File: src/rtl/sd_spi_cmd_master.sv
// SD card SPI-mode command engine: sends one 48-bit command frame and
// polls for the R1 response byte, or times out.
//
// state  | meaning
// IDLE   | waiting for start, SPI pins idle
// SEND   | shifting the 48-bit command frame out on mosi
// RESP   | clocking response bytes in until bit7=0 or NCR_MAX bytes
// FINISH | one-cycle done/timeout pulse, then release the bus
module sd_spi_cmd_master #(
  parameter int CLK_DIV      = 4,
  parameter int NCR_MAX      = 8,
  parameter int COMMAND_SIZE = 6
) (
  input  logic        clk,
  input  logic        rst,
  input  logic        start,
  input  logic [5:0]  cmd_index,
  input  logic [31:0] cmd_arg,
  input  logic [6:0]  cmd_crc,
  output logic        busy,
  output logic        done,
  output logic        timeout,
  output logic [7:0]  resp,
  output logic        sclk,
  output logic        mosi,
  input  logic        miso,
  output logic        cs_n
);

  localparam int FRAME_W = COMMAND_SIZE * 8;
  localparam int DIV_W   = (CLK_DIV > 1) ? $clog2(CLK_DIV) : 1;
  localparam int BYTE_W  = (NCR_MAX > 1) ? $clog2(NCR_MAX + 1) : 1;

  localparam logic [DIV_W-1:0]  DIV_TC     = DIV_W'(CLK_DIV - 1);
  localparam logic [BYTE_W-1:0] BYTE_LAST  = BYTE_W'(NCR_MAX - 1);
  localparam logic [5:0]        FRAME_LAST = 6'(FRAME_W - 1);

  localparam logic [1:0] S_IDLE   = 2'd0;
  localparam logic [1:0] S_SEND   = 2'd1;
  localparam logic [1:0] S_RESP   = 2'd2;
  localparam logic [1:0] S_FINISH = 2'd3;

  logic [1:0]         state;
  logic [FRAME_W-1:0] frame;
  logic [DIV_W-1:0]   div_cnt;
  logic [5:0]         bit_cnt;
  logic [BYTE_W-1:0]  byte_cnt;
  logic [7:0]         rx_sh;

  logic [FRAME_W-1:0] frame_in;
  logic [7:0]         rx_next;
  logic               running;
  logic               tick;
  logic               sclk_rise;
  logic               sclk_fall;

  assign frame_in  = {2'b01, cmd_index, cmd_arg, cmd_crc, 1'b1};
  assign rx_next   = {rx_sh[6:0], miso};
  assign running   = (state == S_SEND) || (state == S_RESP);
  assign tick      = running && (div_cnt == DIV_TC);
  assign sclk_rise = tick && !sclk;
  assign sclk_fall = tick && sclk;

  // Command/response sequencer, sclk divider and SPI pin drivers.
  always_ff @(posedge clk or posedge rst) begin
    if (rst) begin
      state    <= S_IDLE;
      frame    <= '0;
      div_cnt  <= '0;
      bit_cnt  <= '0;
      byte_cnt <= '0;
      rx_sh    <= '0;
      sclk     <= 1'b0;
      mosi     <= 1'b1;
      cs_n     <= 1'b1;
      busy     <= 1'b0;
      done     <= 1'b0;
      timeout  <= 1'b0;
      resp     <= 8'hFF;
    end else begin
      if (running) begin
        if (tick) begin
          div_cnt <= '0;
          sclk    <= ~sclk;
        end else begin
          div_cnt <= div_cnt + 1'b1;
        end
      end

      case (state)
        S_IDLE: begin
          done    <= 1'b0;
          timeout <= 1'b0;
          if (start) begin
            frame    <= frame_in;
            mosi     <= frame_in[FRAME_W-1];
            cs_n     <= 1'b0;
            busy     <= 1'b1;
            div_cnt  <= '0;
            sclk     <= 1'b0;
            bit_cnt  <= '0;
            byte_cnt <= '0;
            state    <= S_SEND;
          end
        end

        S_SEND: begin
          if (sclk_fall) begin
            if (bit_cnt == FRAME_LAST) begin
              mosi     <= 1'b1;
              bit_cnt  <= '0;
              byte_cnt <= '0;
              state    <= S_RESP;
            end else begin
              // frame[MSB] is already on the wire, so the next bit is one below it
              mosi    <= frame[FRAME_W-2];
              frame   <= {frame[FRAME_W-2:0], 1'b1};
              bit_cnt <= bit_cnt + 1'b1;
            end
          end
        end

        S_RESP: begin
          if (sclk_rise) begin
            rx_sh <= rx_next;
            if (bit_cnt == 6'd7) begin
              bit_cnt  <= '0;
              byte_cnt <= byte_cnt + 1'b1;
              if (!rx_next[7]) begin
                resp  <= rx_next;
                done  <= 1'b1;
                state <= S_FINISH;
              end else if (byte_cnt == BYTE_LAST) begin
                resp    <= 8'hFF;
                timeout <= 1'b1;
                state   <= S_FINISH;
              end
            end else begin
              bit_cnt <= bit_cnt + 1'b1;
            end
          end
        end

        default: begin
          done     <= 1'b0;
          timeout  <= 1'b0;
          sclk     <= 1'b0;
          mosi     <= 1'b1;
          cs_n     <= 1'b1;
          busy     <= 1'b0;
          div_cnt  <= '0;
          bit_cnt  <= '0;
          byte_cnt <= '0;
          state    <= S_IDLE;
        end
      endcase
    end
  end

endmodule
File: config.mk
export PLATFORM = ihp-sg13g2
export DESIGN_NAME = sd_spi_cmd_master
export DESIGN_NICKNAME = d
export VERILOG_FILES = /design/src/rtl/sd_spi_cmd_master.sv
export SDC_FILE = /design/constraint.sdc
export NUM_CORES = 1
export LEC_CHECK = 0
export BUFFER_PORTS_ARGS = -buffer_cell sg13g2_buf_2
export CORE_MARGIN = 22
export CORE_UTILIZATION = 60
export DETAILED_ROUTE_END_ITERATION = 6
export GPL_ROUTABILITY_DRIVEN = 0
export PLACE_DENSITY = 0.95
export RECOVER_POWER = 50
export SYNTH_ARGS = -nofsm -noshare
export SYNTH_HDL_FRONTEND = slang
export SYNTH_SLANG_ARGS = --single-unit
File: constraint.sdc
create_clock -name clk -period 4.5 [get_ports clk]
set_input_delay 0.225 -clock clk [delete_from_list [all_inputs] [get_ports clk]]
set_output_delay 0.225 -clock clk [all_outputs]
set_load 0.02 [all_outputs]
==> results of run 1 <==
==> area by class of cell <==
cell class	instances	area [sq um]	share of cell area, %
Sequential cell	82	4020	48.2
Multi-Input combinational cell	216	2940	35.3
Timing Repair Buffer	94	769	9.24
Clock buffer	17	392	4.71
Inverter	24	131	1.57
Clock inverter	14	76.2	0.915
==> cell usage in the layout, fill, tap and decap left out <==
cell and count:
nor2_1 11, mux2_1 92, mux2_2 6, nand3b_1 2, nor4_1 2, nand3_1 6
xnor2_1 2, buf_2 48, or4_1 2, nand2b_2 1, and2_1 3, nand2_1 15
or3_1 2, or2_1 3, a22oi_1 4, buf_1 46, nor4_2 1, nand4_1 3
nor3_2 1, nor3_1 10, nor2_2 1, dfrbpq_1 82, and3_1 1, inv_1 38
nand2b_1 2, a221oi_1 2, a21oi_1 11, buf_4 1, o21ai_1 23, a21o_1 10
buf_8 16
==> tightest hold or removal path, delay by kind of cell <==
family | cells | cell delay (ns)
compound gates | 1 | 0.07
buf+inv | 1 | 0.06
simple gates | 1 | 0.04
==> through the flow <==
step                      setup WS, ns  instances
after global routing              2.57        447
after global placement            2.87        416
final                             2.69        447
after CTS                         2.70        447
after detailed placement          2.75        416
after floorplan                   2.65        340
==> metal layers <==
layer,share of wire [%],global-route usage [%],vias up
Metal1,-,-,1468
Metal3,42,10.6,79
Metal5,0.047,0,-
Metal4,4.0,0.328,2
Metal2,54,19.3,1355
==> cell families after synthesis <==
group / share of synthesized area (%)
XOR/XNOR: 0.393
buffers and inverters: 5.87
AND/OR/NAND/NOR: 8.34
flip-flops: 54.3
multiplexers: 24.2
AO/OA/AOI/OAI: 6.87
==> power groups by stage <==
stage / logic [mW] / clock network [mW] / registers, mW
2_1_floorplan: 0.629 / 0 / 1.41
3_3_place_gp: 0.679 / 0 / 1.42
3_5_place_dp: 0.710 / 0 / 1.44
4_1_cts: 0.729 / 0.479 / 1.43
5_1_grt: 0.780 / 0.506 / 1.45
6_report: 0.721 / 0.471 / 1.43
==> flip-flops by register name (all words and copies together) (netlist names) <==
signal,flops
done,1
byte_cnt,4
cs_n,1
rx_sh,7
state,2
frame,47
sclk,1
busy,1
bit_cnt,6
div_cnt,2
timeout,1
mosi,1
resp,8
==> how the worst max path moves through the flow <==
stage,to,slack (ns),depth (start not counted),from
detailed placement,frame[33]$_DFFE_PP0P_,2.75,7,div_cnt[0]$_DFF_PP0_
global route,frame[26]$_DFFE_PP0P_,2.57,7,div_cnt[0]$_DFF_PP0_
floorplan,bit_cnt[0]$_DFFE_PP0P_,2.65,1,rst
CTS,frame[26]$_DFFE_PP0P_,2.70,7,div_cnt[0]$_DFF_PP0_
global placement,frame[30]$_DFFE_PP0P_,2.87,7,div_cnt[0]$_DFF_PP0_
finish,frame[26]$_DFFE_PP0P_,2.69,7,div_cnt[0]$_DFF_PP0_
==> flow_summary.toml, run 1 <==
[placement]
hpwl_mm = 9.42
placedInstanceArea_sq_um = 7890
portBuffers = 62

[setup_path]
cp_max_fo = 7
r2r-start = "div_cnt[0]$_DFF_PP0_"
cp-end-kind = "flip-flop"
worst-r2r-setup-slack_ns = 2.69
cp_common_cell = "buf_1"
path_class = "reg -> reg"
start_kind = "flip-flop"
critPathBufInv = 3
worstRegToRegCells = 7
cpPeakStageDelay_ns = 0.25
cpMaxStageDelayCell = "dfrbpq_1"
path_delay_family = "buffers and inverters"
cp.arrival_ns = 2.02
rr_endpoint = "frame[26]$_DFFE_PP0P_"
crit_chain = "nand4_1 > o21ai_1 > and2_1 > buf_1 > buf_1 > buf_1 > mux2_1"
critical_path_required_ns = 4.71

[cts]
root_buffer = "buf_4"
cts.clk_slew.worst_paths_ns = 0.03
cts_buffer_depth = 2
cts_tree = "done"
cts.sinks = 82
clk_latency_ns = 0.33
post-cts-setup-buffers = 0
cts_made_buffers = 17
hold_buffers = 0
postCtsResizedCells = 0
cts_max_level = 4

[logic_synthesis]
postSynthAreaPerCell_sq_um = 21.7
synth.most_common_cell = "mux2_1"
ys.flop_type = "dfrbpq_1"
syn-num-nets = 389
netlist_instances = 340
netlist_area_sq_um = 7390
synth.area.top_cells = "dfrbpq_1 54%, mux2_1 23%, o21ai_1 2.8%"
yosys.area.top_type_share_pct = 54.3
yosys_warnings = 1
synth_top_area_cell = "dfrbpq_1"
synth_common_cells = "92 x mux2_1, 82 x dfrbpq_1, 24 x inv_1, 23 x o21ai_1, 15 x nand2_1"
synth_cell_types = 32
yosysSeqAreaShare_pct = 54.3
ys_ff_latch = 82

[layout]
final.fill_count = 506
finalNetCount = 484
fin_area_sq_um = 8330
layout-drive-gt1-share_pct = 16.8
utilization_pct = 68.5
area_delta_synth_final_pct = 12.6
antennaDiodeCount = 0

[detailed_routing]
dr.first_iter.drc_count = 122
drc_errors = 0
wl_metal2_mm = 6.86
wl_metal3_mm = 5.28
final_antenna_net_count = 0
routedWlPerCell_um = 28.3
firstDrtPassIters = 4
drt_wl_total_mm = 12.6
viasPerCell = 6.50
wl_metal4_um = 504
vias = 2904

[timing]
fin_crit_sh_pct = 40.2
finalHoldViolCount = 0
hold_ws_ns = 0.101
rsz0062_at_grt = "no"
setup_viol = 0
fmax_ghz = 0.553
setup_tns_ns = 0
slew_violations = 0
worst_clock_skew_ns = 0.0104
tightest_slew_ns = 0.293
fanout_violations = 1
fin_crit_ns = 1.81
relSlewSlack_pct = 88.3

[floorplan]
ios = 63
die_w_um = 155
core_area_sq_um = 12200
tap_cells = 0
initial_utilization_pct = 60.8
dieArea_sq_um = 24000
die_h_um = 155
rows = 29

[power]
p_leak_nw = 305
power_frac_seq_pct = 54.6
vdd_drop_max_mv = 3.39
p_int_mw = 2.03
power.combinational.fraction_pct = 27.5
power_mw = 2.63
cellPowerDensity_nw_per_um2 = 315
switching_power_mw = 0.595
p_clk_share_pct = 18.0
switching_share_pct = 22.6

[job]
cap_violations = 0

[grt]
track_usage_pct = 7.27
grt_antenna_before_repair = 0
grt_pass1_vias = 3016
grt_overflow = 0
grt_pass1_wl_mm = 19.8
grt_max_degree = 17

[hold_path]
hold-path-endpoint = "resp[0]$_DFFE_PP1P_"
min_path_type = "in -> reg"
hold_path_depth = 3
min_from = "miso"

[outcome]
violations = "fanout limit"
status = "finished, violations left"
Power figures use the tool's default switching activity.
==> inputs of run 2 (changes only) <==
Settings changed: CORE_UTILIZATION 60 to 52, PLACE_DENSITY 0.95 to 0.9.
Clock period 4.5 ns to 1.6 ns, I/O delays scaled along.
==> flow_summary.toml, run 2 (same netlist as run 1, synthesis figures left out) <==
[floorplan]
initial_utilization_pct = 53.0
rows = 31
tap_cells = 0
dieArea_sq_um = 26600
ios = 63
die_w_um = 163
die_h_um = 163
core_area_sq_um = 13900

[timing]
hold_ws_ns = 0.0300
tightest_slew_ns = 0.283
rsz0062_at_grt = "no"
finalHoldViolCount = 0
setup_tns_ns = 0
slew_violations = 0
timing.final.ws_setup_ns = 0.122
fin_crit_sh_pct = 92.4
worst_clock_skew_ns = 0.00348
relSlewSlack_pct = 88.7
setup_viol = 0
fin_crit_ns = 1.48
fanout_violations = 1
fmax_ghz = 0.677

[hold_path]
min_path_type = "in -> reg"
min_from = "cmd_crc[5]"
hold_path_depth = 3

[outcome]
violations = "fanout limit"
status = "finished, violations left"

[cts]
cts.clk_slew.worst_paths_ns = 0.03
cts_buffer_depth = 2
cts_made_buffers = 17
cts_tree = "done"
root_buffer = "buf_4"
postCtsResizedCells = 0
clk_latency_ns = 0.33
cts_max_level = 4
cts.sinks = 82

[power]
vdd_drop_max_mv = 8.53
cellPowerDensity_nw_per_um2 = 875
p_leak_nw = 403
power_mw = 7.39

[job]
cap_violations = 0

[grt]
grt_overflow = 0
track_usage_pct = 6.60
grt_antenna_before_repair = 0
grt_pass1_wl_mm = 19.8
grt_max_degree = 17
grt_pass1_vias = 3001

[setup_path]
path_class = "reg -> reg"
cp-end-kind = "flip-flop"
worst-r2r-setup-slack_ns = 0.12
r2r-start = "div_cnt[0]$_DFF_PP0_"
rr_endpoint = "frame[26]$_DFFE_PP0P_"
critical_path_required_ns = 1.81
crit_start = "div_cnt[0]$_DFF_PP0_"
worstRegToRegCells = 6
cp_max_fo = 8
cp-endpoint = "frame[26]$_DFFE_PP0P_"
cp.arrival_ns = 1.69
start_kind = "flip-flop"

[detailed_routing]
drc_errors = 0
routedWlPerCell_um = 27.5
viasPerCell = 6.23
firstDrtPassIters = 4
drt_wl_total_mm = 12.6
final_antenna_net_count = 0
dr.first_iter.drc_count = 102
vias = 2848

[placement]
place_ws_ns = 0.127
portBuffers = 62
hpwl_mm = 9.66

[layout]
antennaDiodeCount = 0
top_regs = "frame x47, resp x8, rx_sh x7"
final_cell_mix = "92 x mux2_1, 82 x dfrbpq_1, 52 x buf_1"
final_common_cell = "mux2_1"
final.fill_count = 689
largest_reg_flops = 47
finalNetCount = 494
layout-drive-gt1-share_pct = 16.6
area_delta_synth_final_pct = 14.2
top_register = "frame"
## run 2: layout make-up
cell class                      count  area [sq um]  area share, %
Sequential cell                    82          4020           47.6
Multi-Input combinational cell    216          2940           34.9
Clock buffer                       17           392           4.64
Inverter                           24           131           1.55
Timing Repair Buffer              104           885           10.5
Clock inverter                     14          76.2          0.902
## run 2: stage by stage
stage	area [sq um]	instances	utilization (%)
floorplan	7400	340	-
global placement	7960	423	57.0
detailed placement	7960	423	57.0
finish	8440	457	60.5
CTS	8470	457	60.7
global route	8440	457	60.5
## run 2: worst min-delay path by stage
stage	end	slack [ns]
after floorplan	resp[0]$_DFFE_PP1P_	0.21
after global placement	resp[7]$_DFFE_PP1P_	0.27
after detailed placement	resp[7]$_DFFE_PP1P_	0.28
after CTS	frame[6]$_DFFE_PP0P_	0.01
after global routing	frame[35]$_DFFE_PP0P_	0.006
final	frame[6]$_DFFE_PP0P_	0.03
## run 2: repair_timing
| item | 4_1_cts | 5_1_grt |
|---|---|---|
| endpoints found under the hold margin | 5 | 0 |
| hold buffers | 3 | 0 |
| setup buffers | 0 | 0 |
## run 2: power breakdown
| part | switching (mW) | internal (mW) |
|---|---|---|
| sequential | 0.294 | 3.73 |
| combinational | 0.807 | 1.23 |
| clock | 0.544 | 0.779 |
## run 2: critical path: stages (launching register included)
cell and delay, ns:
dfrbpq_1 0.25, nand4_1 0.24, o21ai_1 0.15, and2_1 0.20, buf_8 0.13, buf_1 0.19, mux2_1 0.21
## run 2: layer usage
metal	vias up	wire length [um]	GRT usage, %
Metal5	-	35	0
Metal4	3	213	0
Metal3	47	4920	9.01
Metal2	1306	7390	18.6
Metal1	1492	-	-
==> inputs of run 3 (changes only) <==
Settings changed: BUFFER_PORTS_ARGS -buffer_cell sg13g2_buf_2 to not set, CORE_UTILIZATION 52 to 56, DONT_BUFFER_PORTS set to 1.
==> flow_summary.toml, run 3 (same netlist as run 1, synthesis figures left out) <==
[job]
cap_violations = 0

[detailed_routing]
firstDrtPassIters = 4
final_antenna_net_count = 0
wl_metal2_mm = 8.17
viasPerCell = 6.80
vias = 2998
wl_metal3_mm = 5.73
wl_metal4_um = 496
dr.first_iter.drc_count = 144
drc_errors = 0
drt_wl_total_mm = 14.4
routedWlPerCell_um = 32.6

[timing]
relSlewSlack_pct = 86.8
worst_clock_skew_ns = 0.00913
fin_crit_ns = 1.50
finalHoldViolCount = 0
fmax_ghz = 0.666
rsz0062_at_grt = "no"
timing.final.ws_setup_ns = 0.0993
fanout_violations = 1
setup_tns_ns = 0
fin_crit_sh_pct = 93.8
tightest_slew_ns = 0.331
slew_violations = 0
hold_ws_ns = 0.0415
setup_viol = 0

[grt]
grt_overflow = 0
grt_max_degree = 17
grt_pass1_vias = 3044
track_usage_pct = 7.72
grt_pass1_wl_mm = 21.9
grt_antenna_before_repair = 0

[cts]
cts_buffer_depth = 2
clk_latency_ns = 0.33
cts.clk_slew.worst_paths_ns = 0.03
cts_max_level = 4
postCtsResizedCells = 0
cts.sinks = 82
cts_tree = "done"
hold_buffers = 48
root_buffer = "buf_4"
cts_made_buffers = 17
post-cts-setup-buffers = 0

[floorplan]
core_area_sq_um = 13000
rows = 30
die_w_um = 159
ios = 63
die_h_um = 159
initial_utilization_pct = 56.8
dieArea_sq_um = 25300
tap_cells = 0

[layout]
final_common_cell = "mux2_1"
antennaDiodeCount = 0
fin_area_sq_um = 8670
top_regs = "frame x47, resp x8, rx_sh x7"
top_register = "frame"
finalNetCount = 478
final_cell_mix = "92 x mux2_1, 82 x dfrbpq_1, 48 x dlygate4sd3_1"
utilization_pct = 66.7
final.fill_count = 542
layout-drive-gt1-share_pct = 7.48
largest_reg_flops = 47
area_delta_synth_final_pct = 17.3
instances_no_fill = 441

[placement]
hpwl_mm = 9.20
dpl.cell_count = 362
placedInstanceArea_sq_um = 7420
place_ws_ns = 0.209
portBuffers = 0

[setup_path]
cp_max_fo = 8
path_class = "reg -> reg"
start_kind = "flip-flop"
cp-end-kind = "flip-flop"
cp.arrival_ns = 1.70
critical_path_required_ns = 1.80

[power]
power_mw = 7.56
p_leak_nw = 347
vdd_drop_max_mv = 12.5
cellPowerDensity_nw_per_um2 = 872

[hold_path]
min_path_type = "in -> reg"

[outcome]
violations = "fanout limit"
status = "finished, violations left"
-- run 3: changes by cell type in the layout (fill, tap and decap cells not counted) --
| cell | before | now |
|---|---|---|
| dlygate4sd3_1 | 3 | 48 |
| buf_1 | 52 | 34 |
| buf_2 | 48 | 2 |
| buf_4 | 1 | 4 |
-- run 3: cell type report --
type                    instances  area [sq um]  area share, %
multi-input cells             216          2940           33.9
repair buffers                 88          1120           12.9
inverters                      24           131           1.51
clock buffers                  17           392           4.52
flip-flops and latches         82          4020           46.3
clock inverters                14          76.2          0.878
-- run 3: critical path, cell delays in order (launching register included) --
cell      delay [ns]
dfrbpq_1        0.26
buf_1           0.19
buf_1           0.26
buf_1           0.28
mux2_1          0.23
mux2_1          0.15
-- run 3: final timing paths --
kind                                          end  cells after the start                  from  slack (ns)
setup / recovery            frame[29]$_DFFE_PP0P_                      5  state[0]$_DFFE_PP0P_         0.1
hold / removal             bit_cnt[2]$_DFFE_PP0P_                      3                 start        0.04
setup reg to reg            frame[29]$_DFFE_PP0P_                      5  state[0]$_DFFE_PP0P_         0.1
hold reg to reg               resp[7]$_DFFE_PP1P_                      2   resp[7]$_DFFE_PP1P_        0.29
max in group asynchronous    frame[2]$_DFFE_PP0P_                      4                   rst        0.64
min in group asynchronous   frame[16]$_DFFE_PP0P_                      2                   rst        0.41
-- run 3: metal layers --
layer	vias up	track usage [%]	part of all wire [%]
Metal5	-	0	0
Metal1	1457	-	-
Metal3	107	10.9	40
Metal4	0	0	3.4
Metal2	1434	21.3	57
-- run 3: power by group --
group	switching [mW]	internal (mW)
combinational	0.873	1.28
clock	0.562	0.780
sequential	0.338	3.73
